==> src/rtl/program_counter_unit.sv <==
// Fetch-stage program counter: next-PC selection plus a circular return-address stack.
// All state advances on the falling edge of clk; reset is asynchronous and active-low.
module program_counter_unit #(
  parameter int unsigned      WIDTH            = 32,
  parameter logic [WIDTH-1:0] RESET_VECTOR     = '0,
  parameter logic [31:0]      EXCEPTION_VECTOR = 32'h0000_0180,
  parameter int unsigned      INSTR_BYTES      = 4,
  parameter int unsigned      RAS_DEPTH        = 4
) (
  input  logic             clk,
  input  logic             reset,
  input  logic             freeze,
  input  logic             exception,
  input  logic             branchTaken,
  input  logic [WIDTH-1:0] branchTarget,
  input  logic             jump,
  input  logic             call,
  input  logic [WIDTH-1:0] jumpTarget,
  input  logic             ret,
  output logic [WIDTH-1:0] programCounterOutput,
  output logic [WIDTH-1:0] programCounterPlusStep,
  output logic             rasEmpty,
  output logic             rasFull,
  output logic             rasOverflow,
  output logic             rasUnderflow
);

  localparam int unsigned      PTR_W     = $clog2(RAS_DEPTH);
  localparam int unsigned      CNT_W     = PTR_W + 1;
  localparam logic [WIDTH-1:0] EXC_VEC   = WIDTH'(EXCEPTION_VECTOR);
  localparam logic [WIDTH-1:0] STEP      = WIDTH'(INSTR_BYTES);
  localparam logic [CNT_W-1:0] DEPTH_CNT = CNT_W'(RAS_DEPTH);

  logic [WIDTH-1:0] pc_q, pc_d;
  logic [PTR_W-1:0] wp_q, wp_d;
  logic [CNT_W-1:0] count_q, count_d;
  logic             overflow_q, overflow_d;
  logic             underflow_q, underflow_d;
  logic             push_en;
  logic [WIDTH-1:0] plus_step;
  logic [PTR_W-1:0] top_idx;
  logic [WIDTH-1:0] ras_top;
  logic             ras_empty;
  logic             ras_full;

  // Stack entries carry no reset: a valid count always guards what is read back.
  logic [WIDTH-1:0] ras_q [RAS_DEPTH];

  assign plus_step = pc_q + STEP;
  assign top_idx   = wp_q - PTR_W'(1);
  assign ras_top   = ras_q[top_idx];
  assign ras_empty = (count_q == '0);
  assign ras_full  = (count_q == DEPTH_CNT);

  always_comb begin
    pc_d        = pc_q;
    wp_d        = wp_q;
    count_d     = count_q;
    overflow_d  = overflow_q;
    underflow_d = 1'b0;
    push_en     = 1'b0;
    if (exception) begin
      pc_d = EXC_VEC;
    end else if (freeze) begin
      pc_d = pc_q;
    end else if (ret) begin
      if (ras_empty) begin
        pc_d        = EXC_VEC;
        underflow_d = 1'b1;
      end else begin
        pc_d    = ras_top;
        wp_d    = top_idx;
        count_d = count_q - CNT_W'(1);
      end
    end else if (call) begin
      pc_d    = jumpTarget;
      push_en = 1'b1;
      wp_d    = wp_q + PTR_W'(1);
      // A push onto a full stack silently replaces the oldest return address.
      if (ras_full) begin
        overflow_d = 1'b1;
      end else begin
        count_d = count_q + CNT_W'(1);
      end
    end else if (jump) begin
      pc_d = jumpTarget;
    end else if (branchTaken) begin
      pc_d = branchTarget;
    end else begin
      pc_d = plus_step;
    end
  end

  always_ff @(negedge clk or negedge reset) begin
    if (!reset) begin
      pc_q        <= RESET_VECTOR;
      wp_q        <= '0;
      count_q     <= '0;
      overflow_q  <= 1'b0;
      underflow_q <= 1'b0;
    end else begin
      pc_q        <= pc_d;
      wp_q        <= wp_d;
      count_q     <= count_d;
      overflow_q  <= overflow_d;
      underflow_q <= underflow_d;
    end
  end

  always_ff @(negedge clk) begin
    if (reset && push_en) begin
      ras_q[wp_q] <= plus_step;
    end
  end

  assign programCounterOutput   = pc_q;
  assign programCounterPlusStep = plus_step;
  assign rasEmpty               = ras_empty;
  assign rasFull                = ras_full;
  assign rasOverflow            = overflow_q;
  assign rasUnderflow           = underflow_q;

endmodule

==> config.mk <==
export PLATFORM = ihp-sg13g2
export DESIGN_NAME = program_counter_unit
export DESIGN_NICKNAME = d
export VERILOG_FILES = /design/src/rtl/program_counter_unit.sv
export SDC_FILE = /design/constraint.sdc
export NUM_CORES = 1
export LEC_CHECK = 0
export ABC_AREA = 1
export CAP_MARGIN = 20
export CORE_MARGIN = 24
export CORE_UTILIZATION = 60
export CTS_BUF_LIST = sg13g2_buf_4
export DETAILED_ROUTE_END_ITERATION = 10
export DONT_BUFFER_PORTS = 1
export HOLD_SLACK_MARGIN = 0.05
export MAX_ROUTING_LAYER = Metal4
export PLACE_DENSITY = 0.9
export SYNTH_ARGS = -nofsm -noshare
export SYNTH_HDL_FRONTEND = slang
export SYNTH_SLANG_ARGS = --single-unit
export TNS_END_PERCENT = 100
==> constraint.sdc <==
create_clock -name clk -period 6.33 [get_ports clk]
set_input_delay 0.3165 -clock clk [delete_from_list [all_inputs] [get_ports clk]]
set_output_delay 0.3165 -clock clk [all_outputs]
set_load 0.01 [all_outputs]
* Word-level counts from Yosys, hierarchy flattened
Memories as Yosys holds them, arrays and structs flattened.
Index checks and enable logic that the tools add are counted.
** Storage, ports and cells
- Register bits after elaboration :: 39
- RAM bits :: 128
- Input bits :: 72
- Output and inout port bits :: 68
- Word-level logic and storage cells :: 48
- Memories :: 1
** Cells by class
- $add $sub $neg :: 5
- Eq/ne operators :: 4
- Multiplexer cells :: 24
- Bitwise gates (word level) :: 3
- Reduce and logical (&&, ||, !) cells :: 6
** Memories
- ras_q :: depth 4, bits a word 32, rd ports 1, clocked after memory_dff 0, write ports 1, RTL line 47 : logic [WIDTH-1:0] ras_q [RAS_DEPTH];
** Operators with widths (number)
- $mux W32 :: 7
- $add A32 B3 Y32 const B :: 1
- $mux W3 :: 4
- $mux W1 :: 10
- $reduce_and A5 Y1 :: 2
- $mux W2 :: 3
- $ne A2 B2 Y1 const B :: 2
- $reduce_and A4 Y1 :: 1
- $add A3 B1 Y3 const B :: 1
- $eq A3 B3 Y1 const B :: 1
- $logic_not A3 Y1 :: 1
- $not A1 Y1 :: 3
- $sub A3 B1 Y3 const B :: 1
- $add A2 B1 Y2 const B :: 1
- $ne A2 B1 Y1 const B :: 1
- $reduce_bool A2 Y1 :: 1
- $sub A2 B1 Y2 const B :: 1
- $logic_and A1 B1 Y1 :: 1

* Depth between registers and ports, before layout
Gate-level depths: netlist (run 1).
- Depth after elaboration :: 7
- Gate-level depth with buffers :: 19
- Mapped depth without buffers :: 17

==> results of run 1 <==
-- worst paths after layout --
kind / to / startpoint / cells past startpoint
max: programCounterPlusStep[31] / programCounterOutput[3] / 13
min reg2reg: count_q[0] / count_q[0] / 1
max in group asynchronous: programCounterOutput[1] / reset / 0
min in group asynchronous: programCounterOutput[17] / reset / 0
min: count_q[0] / count_q[0] / 1
max reg2reg: programCounterOutput[22] / programCounterOutput[3] / 19
-- sequential cells by signal, summed over array words and instances (netlist names) --
register,cells
programCounterOutput,32
wp_q,2
rasOverflow,1
count_q,3
ras_q,128
rasUnderflow,1
-- per-stage QoR --
step           std cells  setup TNS [ns]
5_1_grt             1372          -0.131
4_1_cts             1358               0
3_5_place_dp        1133               0
6_report            1372               0
2_1_floorplan       1116               0
3_3_place_gp        1133               0
-- routing by layer --
| layer | vias to the layer above | GRT usage (%) |
|---|---|---|
| Metal1 | 4110 | - |
| Metal2 | 3894 | 30.7 |
| Metal3 | 592 | 16.6 |
| Metal4 | 0 | 1.38 |
| Metal5 | - | - |
-- final cells by class --
cell class                 instances  share of cell area [%]
inverter                          79                    2.40
clock buffer                      49                    3.93
clock inverter                   174                    5.24
timing repair buffer             106                    4.27
sequential                       167                    45.3
multi-input combinational        669                    33.7
tie                              128                    5.14
-- cell families (layout without fill, tap and decap cells) --
group                  Yosys count  in the layout  share of synthesized area (%)
buffers and inverters          152            408                           6.72
AO/OA/AOI/OAI                  317            317                           19.8
other                            1            128                         0.0475
flip-flops                     167            167                           53.5
XOR/XNOR                        11             11                           1.04
AND/OR/NAND/NOR                321            321                           16.5
multiplexers                    20             20                           2.37
-- cells in the mapped netlist (all sizes together) --
library cell | number | area, sq um
a21oi | 195 | 1790
dfrbpq | 167 | 8180
nor2 | 165 | 1200
nand2 | 91 | 689
inv | 80 | 439
a22oi | 75 | 814
buf | 72 | 588
o21ai | 45 | 408
nor3 | 24 | 254
mux2 | 20 | 363
nand3 | 20 | 181
xnor2 | 9 | 131
nor2b | 8 | 72.6
and2 | 6 | 54.4
nand4 | 4 | 43.5
nand2b | 3 | 27.2
a21o | 2 | 25.4
xor2 | 2 | 29.0
tiehi | 1 | 7.26
-- timing repair --
item	CTS	global route
resized for setup	0	7
setup buffers	3	14
cloned	0	0
pin swaps	3	12
hold buffers	0	0
hold endpoints to repair	0	0
setup endpoints to repair	6	8
-- critical path: stages (launching register included) --
cell,delay [ns]
dfrbpq_2,0.22
nand2_2,0.09
nor3_2,0.14
nand4_1,0.18
nor3_2,0.23
nand4_1,0.20
nor3_2,0.19
nand4_1,0.12
buf_2,0.12
nor3_2,0.15
nand3_1,0.19
nor3_2,0.20
nand3_1,0.17
nand2_2,0.11
-- power by group through the flow --
stage	clock network, mW	registers (mW)	logic, mW
after global placement	0.113	2.11	0.564
after detailed placement	0.113	2.12	0.596
after CTS	0.805	2.12	0.606
after global routing	0.909	2.14	0.692
final	0.824	2.12	0.621
after floorplan	0.113	2.07	0.442
==> run metrics, run 1 <==
worst-skew pair later-pin latency 0.37 ns; initial antenna violation count 0; final setup fails 0; share of post-route cells with drive strength above 1 5.47%; failing checks fanout limit; Mapped Area 15300 sq um; # DRC 0; final WL 38600 microns; Gate power share 17.4%; largest net degree at the start of global routing 41; register bit count reported by yosys 167; area of the multi-input gates 6100 sq um; total track usage 16.2%; vias 8596; CTS Buffer Depth 3; number of buffers created by CTS 49; Tot Pwr 3.57 mW; dpl ws 0.252 ns; CP Capture Type output pin; P&R area growth vs syn 18.2%; Int Pwr 2.54 mW; commonest non-fill, non-tap cell in the layout inv_1; DR vias/cell 6.27; Fin Hold WS 0.294 ns; sequential cell area 8180 sq um; Clock Skew 0.0199 ns; run status complete, but fails checks; syn_area_per_cell 15.5 sq um; commonest non-fill, non-tap cells in the layout 251 x inv_1, 192 x a21oi_1, 165 x nor2_1, 165 x dfrbpq_1, 128 x tiehi; dpl hpwl 27400 microns; H-tree depth 5; Slew HR 80.8%; final setup margin 0.164 ns; placed cell area 16300 sq um; switching power 1.03 mW; worst vdd ir 0.00258 V; fill count 1044; GPL Wtd Cong 0.623; Max Cap Violations 0; global-route wire length before repair 58000 microns; Die Ht 208 microns; Initial Util 61.9%; Syn Inst Count 989; worst-path fanout max 5; clock share of power 23.1%; routed wl Metal3 15400 microns; CTS Sinks 167; PwrDens 197 nW/um^2; RSZ-0062 raised after global routing true; flop2flop setup slack 3.50 ns; worst-margin pin slew 0.480 ns; Final Max Slew Viols 0; Tapcell Cnt 0; clock-pin slew on the worst setup and hold paths 0.04 ns; final hold vios 0; Yosys cell types 26; final net count 1439; Wirelength per Cell 28.1 microns; CTS tree done; Top Layer Used Metal4; drt pass-1 iters 5; vias in the first global route 8164; Metal4 wire length 3730 microns; Port Buffers 0; DR iter-0 viols 644; design area 18100 sq um; Sw Ratio 28.8%; critical path class reg -> out; Reg power frac 59.5%; num ports 140; area of the core 24700 sq um; Lkg Pwr 518 nW; max-fanout violation count 1; register area share after synthesis 53.5%; Critical Path Start Type flop; Die Area 43100 sq um; utilization after layout 73.2%; WP data required 6.01 ns; die width 208 microns; hold crit path type reg -> reg; # rows 41; critical path data arrival time 5.85 ns; CTS root buf buf_4; WL Metal2 19500 microns; synth warn 1; grt ovf 0; Antenna Cells 0; post-route ant nets 0
Power figures use the tool's default switching activity.
==> run 2: changes to the inputs <==
CORE_UTILIZATION = 57   (was 60)
clock period = 5.1 ns   (was 6.33 ns; I/O delays follow)
==> run 2 against run 1 <==
The run ends with fanout limit, setup timing unresolved. Flip-flop and latch count unchanged. Setup slack got worse by 0.41 ns. Final cell count is 5.8% higher. Routed wire length grew 12%. Clock power rose by 26%. Final area is 3.8% higher. Largest cell class unchanged.
==> run metrics, run 2 (same netlist as run 1, synthesis figures left out) <==
run status complete, but fails checks; failing checks fanout limit, setup timing; final WL 43100 microns; DR iter-0 viols 1096; H-tree depth 5; number of buffers created by CTS 49; Clock Skew 0.0347 ns; hold depth 1; final hold vios 0; Sw Ratio 29.8%; Die Ht 212 microns; worst-path fanout max 3; Port Buffers 0; share of post-route cells with drive strength above 1 7.58%; post-route ant nets 0; num ports 140; flop2flop setup slack 0.67 ns; Reg power frac 58.3%; Final Max Slew Viols 0; Fin Hold WS 0.296 ns; WP data required 4.85 ns; drt pass-1 iters 5; dpl hpwl 27600 microns; critical path data arrival time 5.09 ns; Max Cap Violations 0; clock-pin slew on the worst setup and hold paths 0.04 ns; max reg flops 128; Wirelength per Cell 29.7 microns; hold crit path type reg -> reg; commonest non-fill, non-tap cell in the layout inv_1; CP cell instances nand2_2, nor3_2, nand4_1, buf_2, nor3_2, nand4_1, nor3_2, nand4_1, buf_2, nor3_2, buf_1, buf_2, nand4_1, buf_4, o21ai_1, nand2_2, inv_2; total track usage 17.5%; worst vdd ir 0.00261 V; Non-Filler Instances 1451; Initial Util 58.9%; Lkg Pwr 570 nW; worst reg2reg endpoint programCounterOutput[18]; commonest non-fill, non-tap cells in the layout 243 x inv_1, 191 x a21oi_1, 175 x buf_1, 164 x dfrbpq_1, 162 x nor2_1; cell family with most CP delay simple AND/OR/NAND/NOR gates; Tapcell Cnt 0; Critical Path Start Type flop; Slew HR 81.0%; max-fanout violation count 1; vias 9325; largest net degree at the start of global routing 41; CTS Buffer Depth 3; switching power 1.35 mW; grt ovf 0; CTS root buf buf_4; fill count 1086; initial antenna violation count 0; CP bufs+invs 6; global-route wire length before repair 65200 microns; R2R cell count 50; die width 212 microns; hold_sp count_q[0]; Biggest register ras_q; CP Capture Type output pin; final setup margin -0.246 ns; Worst path slowest cell dfrbpq_2; GPL Wtd Cong 0.649; vias in the first global route 8885; clock share of power 22.9%; final setup fails 7; Worst Setup SP programCounterOutput[2]; DR vias/cell 6.43; sequential cell area 8190 sq um; worst-margin pin slew 0.477 ns; final net count 1518; FF-to-FF Start programCounterOutput[2]; Int Pwr 3.18 mW; Antenna Cells 0; TNS Setup -1.08 ns; RSZ-0062 raised after global routing true; # DRC 0; CTS Sinks 167; Gate power share 18.8%; PwrDens 242 nW/um^2; Die Area 44900 sq um; CTS tree done; area of the multi-input gates 6160 sq um; critical path class reg -> out; Inst Count DP 1149; area of the core 26000 sq um; hold endpoint count_q[0]; P&R area growth vs syn 22.6%; Hold Buf Count CTS 0; CP max stage delay 0.21 ns; # rows 42; worst-skew pair later-pin latency 0.38 ns
==> run 2: cell type report <==
type | count | area share, %
clock buffer | 49 | 3.79
clock inverter | 174 | 5.05
inverter | 79 | 2.41
multi-input combinational | 669 | 32.8
sequential | 167 | 43.6
tie | 128 | 4.95
timing repair buffer | 185 | 7.31
==> run 2: per-layer routing <==
layer | GRT usage [%] | routed length, microns | vias to the layer above | part of all wire (%)
Metal2 | 32.1 | 20100 | 4223 | 47
Metal5 | - | 0 | - | 0
Metal1 | - | - | 4274 | -
Metal3 | 17.3 | 16700 | 828 | 39
Metal4 | 3.05 | 6270 | 0 | 15
==> run 2: power by group through the flow <==
| stage | sequential (mW) | combinational (mW) | clock [mW] |
|---|---|---|---|
| 2_1_floorplan | 2.57 | 0.548 | 0.140 |
| 3_3_place_gp | 2.62 | 0.711 | 0.140 |
| 3_5_place_dp | 2.63 | 0.746 | 0.140 |
| 4_1_cts | 2.63 | 0.802 | 0.986 |
| 5_1_grt | 2.67 | 0.943 | 1.13 |
| 6_report | 2.64 | 0.852 | 1.04 |
==> run 2: how the worst max path moves through the flow <==
stage                                 endpoint  slack [ns]  cells past startpoint
global route        programCounterPlusStep[28]       -0.48                     17
detailed placement  programCounterPlusStep[31]       -0.08                     12
floorplan           programCounterPlusStep[29]        0.23                     15
CTS                 programCounterPlusStep[31]       -0.22                     13
finish              programCounterPlusStep[28]       -0.25                     17
global placement    programCounterPlusStep[29]        0.02                     13
==> run 2: what timing repair did <==
action	CTS	global route
resized for setup	20	18
pin swaps	12	19
setup buffers	100	22
endpoints found under the setup margin	14	24
==> run 2: metrics by stage <==
stage                     total power, mW  area [sq um]  util, %  worst slack [ns]
final                                4.53         18800     72.2            -0.246
after global routing                 4.75         18800     72.2            -0.479
after CTS                            4.41         18800     72.4            -0.220
after detailed placement             3.52         16400     63.1           -0.0772
after global placement               3.47         16400     63.1            0.0169
after floorplan                      3.26         16200        -             0.229
==> run 3: changes to the inputs <==
CORE_UTILIZATION = 60   (was 57)
MAX_ROUTING_LAYER = not set   (was Metal4)
clock period = 6.3 ns   (was 5.1 ns; I/O delays follow)
==> run 3 against run 2 <==
The run ends with fanout limit unresolved. Sequential power is 19% lower. Flip-flop and latch count unchanged. Setup slack improved by 0.32 ns. Die area decreased by 3.9%. Sequential share of layout area grew 1.6 points. Critical endpoint unchanged. First-iteration DRC count shrank 40%. Clock skew fell by 0.0099 ns. Hold slack worse by 0.0076 ns.
==> run metrics, run 3 (same netlist as run 1, synthesis figures left out) <==
run status complete, but fails checks; failing checks fanout limit; CTS Sinks 167; hold_sp count_q[0]; hold crit path type reg -> reg; Hold Buf Count CTS 0; share of post-route cells with drive strength above 1 5.62%; max reg flops 128; critical path class reg -> out; global-route wire length before repair 57400 microns; Metal4 wire length 4140 microns; TNS Setup 0 ns; worst-skew pair later-pin latency 0.38 ns; routed wl Metal3 15300 microns; final WL 38400 microns; DR iter-0 viols 655; Lkg Pwr 507 nW; Inst Count DP 1131; utilization after layout 73.2%; Critical Path Start Type flop; worst-margin pin slew 0.489 ns; num ports 140; die width 208 microns; total track usage 11.7%; flop2flop setup slack 3.49 ns; P&R area growth vs syn 18.3%; vias in the first global route 8132; Die Ht 208 microns; max-fanout violation count 1; PwrDens 198 nW/um^2; largest net degree at the start of global routing 41; post-route ant nets 0; Antenna Cells 0; Initial Util 61.9%; worst vdd ir 0.00376 V; # DRC 0; Slew HR 80.5%; vias 8598; Die Area 43100 sq um; clock-pin slew on the worst setup and hold paths 0.03 ns; H-tree depth 5; Clock Skew 0.0248 ns; FF-to-FF Start programCounterOutput[3]; drt pass-1 iters 5; area of the core 24700 sq um; Biggest register ras_q; RSZ-0062 raised after global routing true; worst-path fanout max 5; number of buffers created by CTS 49; final net count 1438; WP data required 5.98 ns; Max Cap Violations 0; commonest non-fill, non-tap cell in the layout inv_1; grt ovf 0; CTS Buffer Depth 3; critical path data arrival time 5.91 ns; worst reg2reg endpoint programCounterOutput[27]; DR vias/cell 6.27; GPL Wtd Cong 0.508; Port Buffers 0; # rows 41; Non-Filler Instances 1371; Wirelength per Cell 28.0 microns; dpl hpwl 26900 microns; R2R cell count 18; Top Layer Used Metal5; CTS tree done; CTS root buf buf_4; commonest non-fill, non-tap cells in the layout 250 x inv_1, 192 x a21oi_1, 165 x dfrbpq_1, 164 x nor2_1, 128 x tiehi; Final Max Slew Viols 0; hold endpoint count_q[0]; initial antenna violation count 0; hold depth 1; Tapcell Cnt 0; final hold vios 0; WL Metal2 18900 microns; CP Capture Type output pin; final setup fails 0
[run 3: cell count changes in the layout (fill, tap and decap cells not counted), moves of 2 or more]
cell and delta:
buf_4 -2, nor2_1 +2, inv_2 -6, inv_1 +7, buf_1 -72, buf_2 -7, nand2_2 -11, nor2_2 -2
and2_2 -2, and2_1 +2, nand2_1 +11
[run 3: cell type report]
type / instances / area (sq um)
Inverter: 79 / 435
Multi-Input combinational cell: 669 / 6100
Sequential cell: 167 / 8180
Clock buffer: 49 / 711
Timing Repair Buffer: 105 / 780
Clock inverter: 174 / 947
Tie cell: 128 / 929
Fill cell: 1092 / 6610
[run 3: stage by stage]
| stage | hold WS (ns) | instance area [sq um] | setup WS, ns | total power, mW |
|---|---|---|---|---|
| 2_1_floorplan | 0.267 | 16200 | 0.769 | 2.64 |
| 4_1_cts | 0.290 | 17900 | 0.0472 | 3.54 |
| 3_3_place_gp | 0.283 | 16300 | 0.390 | 2.80 |
| 3_5_place_dp | 0.283 | 16300 | 0.267 | 2.84 |
| 5_1_grt | 0.307 | 18100 | -0.126 | 3.76 |
| 6_report | 0.289 | 18100 | 0.0747 | 3.58 |
[run 3: worst max path at each step]
stage	from	endpoint	slack (ns)	cells past startpoint
after floorplan	programCounterOutput[2]	programCounterPlusStep[29]	0.77	15
after global placement	programCounterOutput[3]	programCounterPlusStep[29]	0.39	13
after detailed placement	programCounterOutput[4]	programCounterPlusStep[29]	0.27	13
after CTS	programCounterOutput[4]	programCounterPlusStep[29]	0.05	14
after global routing	programCounterOutput[3]	programCounterPlusStep[31]	-0.13	15
final	programCounterOutput[3]	programCounterPlusStep[28]	0.07	15
[run 3: metal layers]
| metal | up-vias | global-route usage, % |
|---|---|---|
| Metal5 | - | 0 |
| Metal4 | 9 | 1.39 |
| Metal3 | 620 | 16.6 |
| Metal2 | 3867 | 30.6 |
| Metal1 | 4102 | - |
[run 3: what timing repair did]
action                                  in CTS  in global routing
resized for setup                            0                  8
setup buffers                                3                 16
pin swaps                                    2                 13
endpoints found under the setup margin       4                  8
[run 3: power breakdown]
group / switching (mW) / internal, mW
logic: 0.408 / 0.220
clock network: 0.447 / 0.371
registers: 0.169 / 1.96
[run 3: worst max-delay path, cell delays in order, from the launching register on]
cell      delay (ns)
dfrbpq_2        0.22
nand2_2         0.09
nor3_2          0.14
nand4_1         0.18
nor3_2          0.14
buf_8           0.11
nand4_1         0.16
nor3_2          0.20
nand4_1         0.12
buf_2           0.12
nor3_2          0.17
buf_1           0.13
nand4_1         0.19
o21ai_1         0.20
nand2_2         0.14
inv_2           0.07
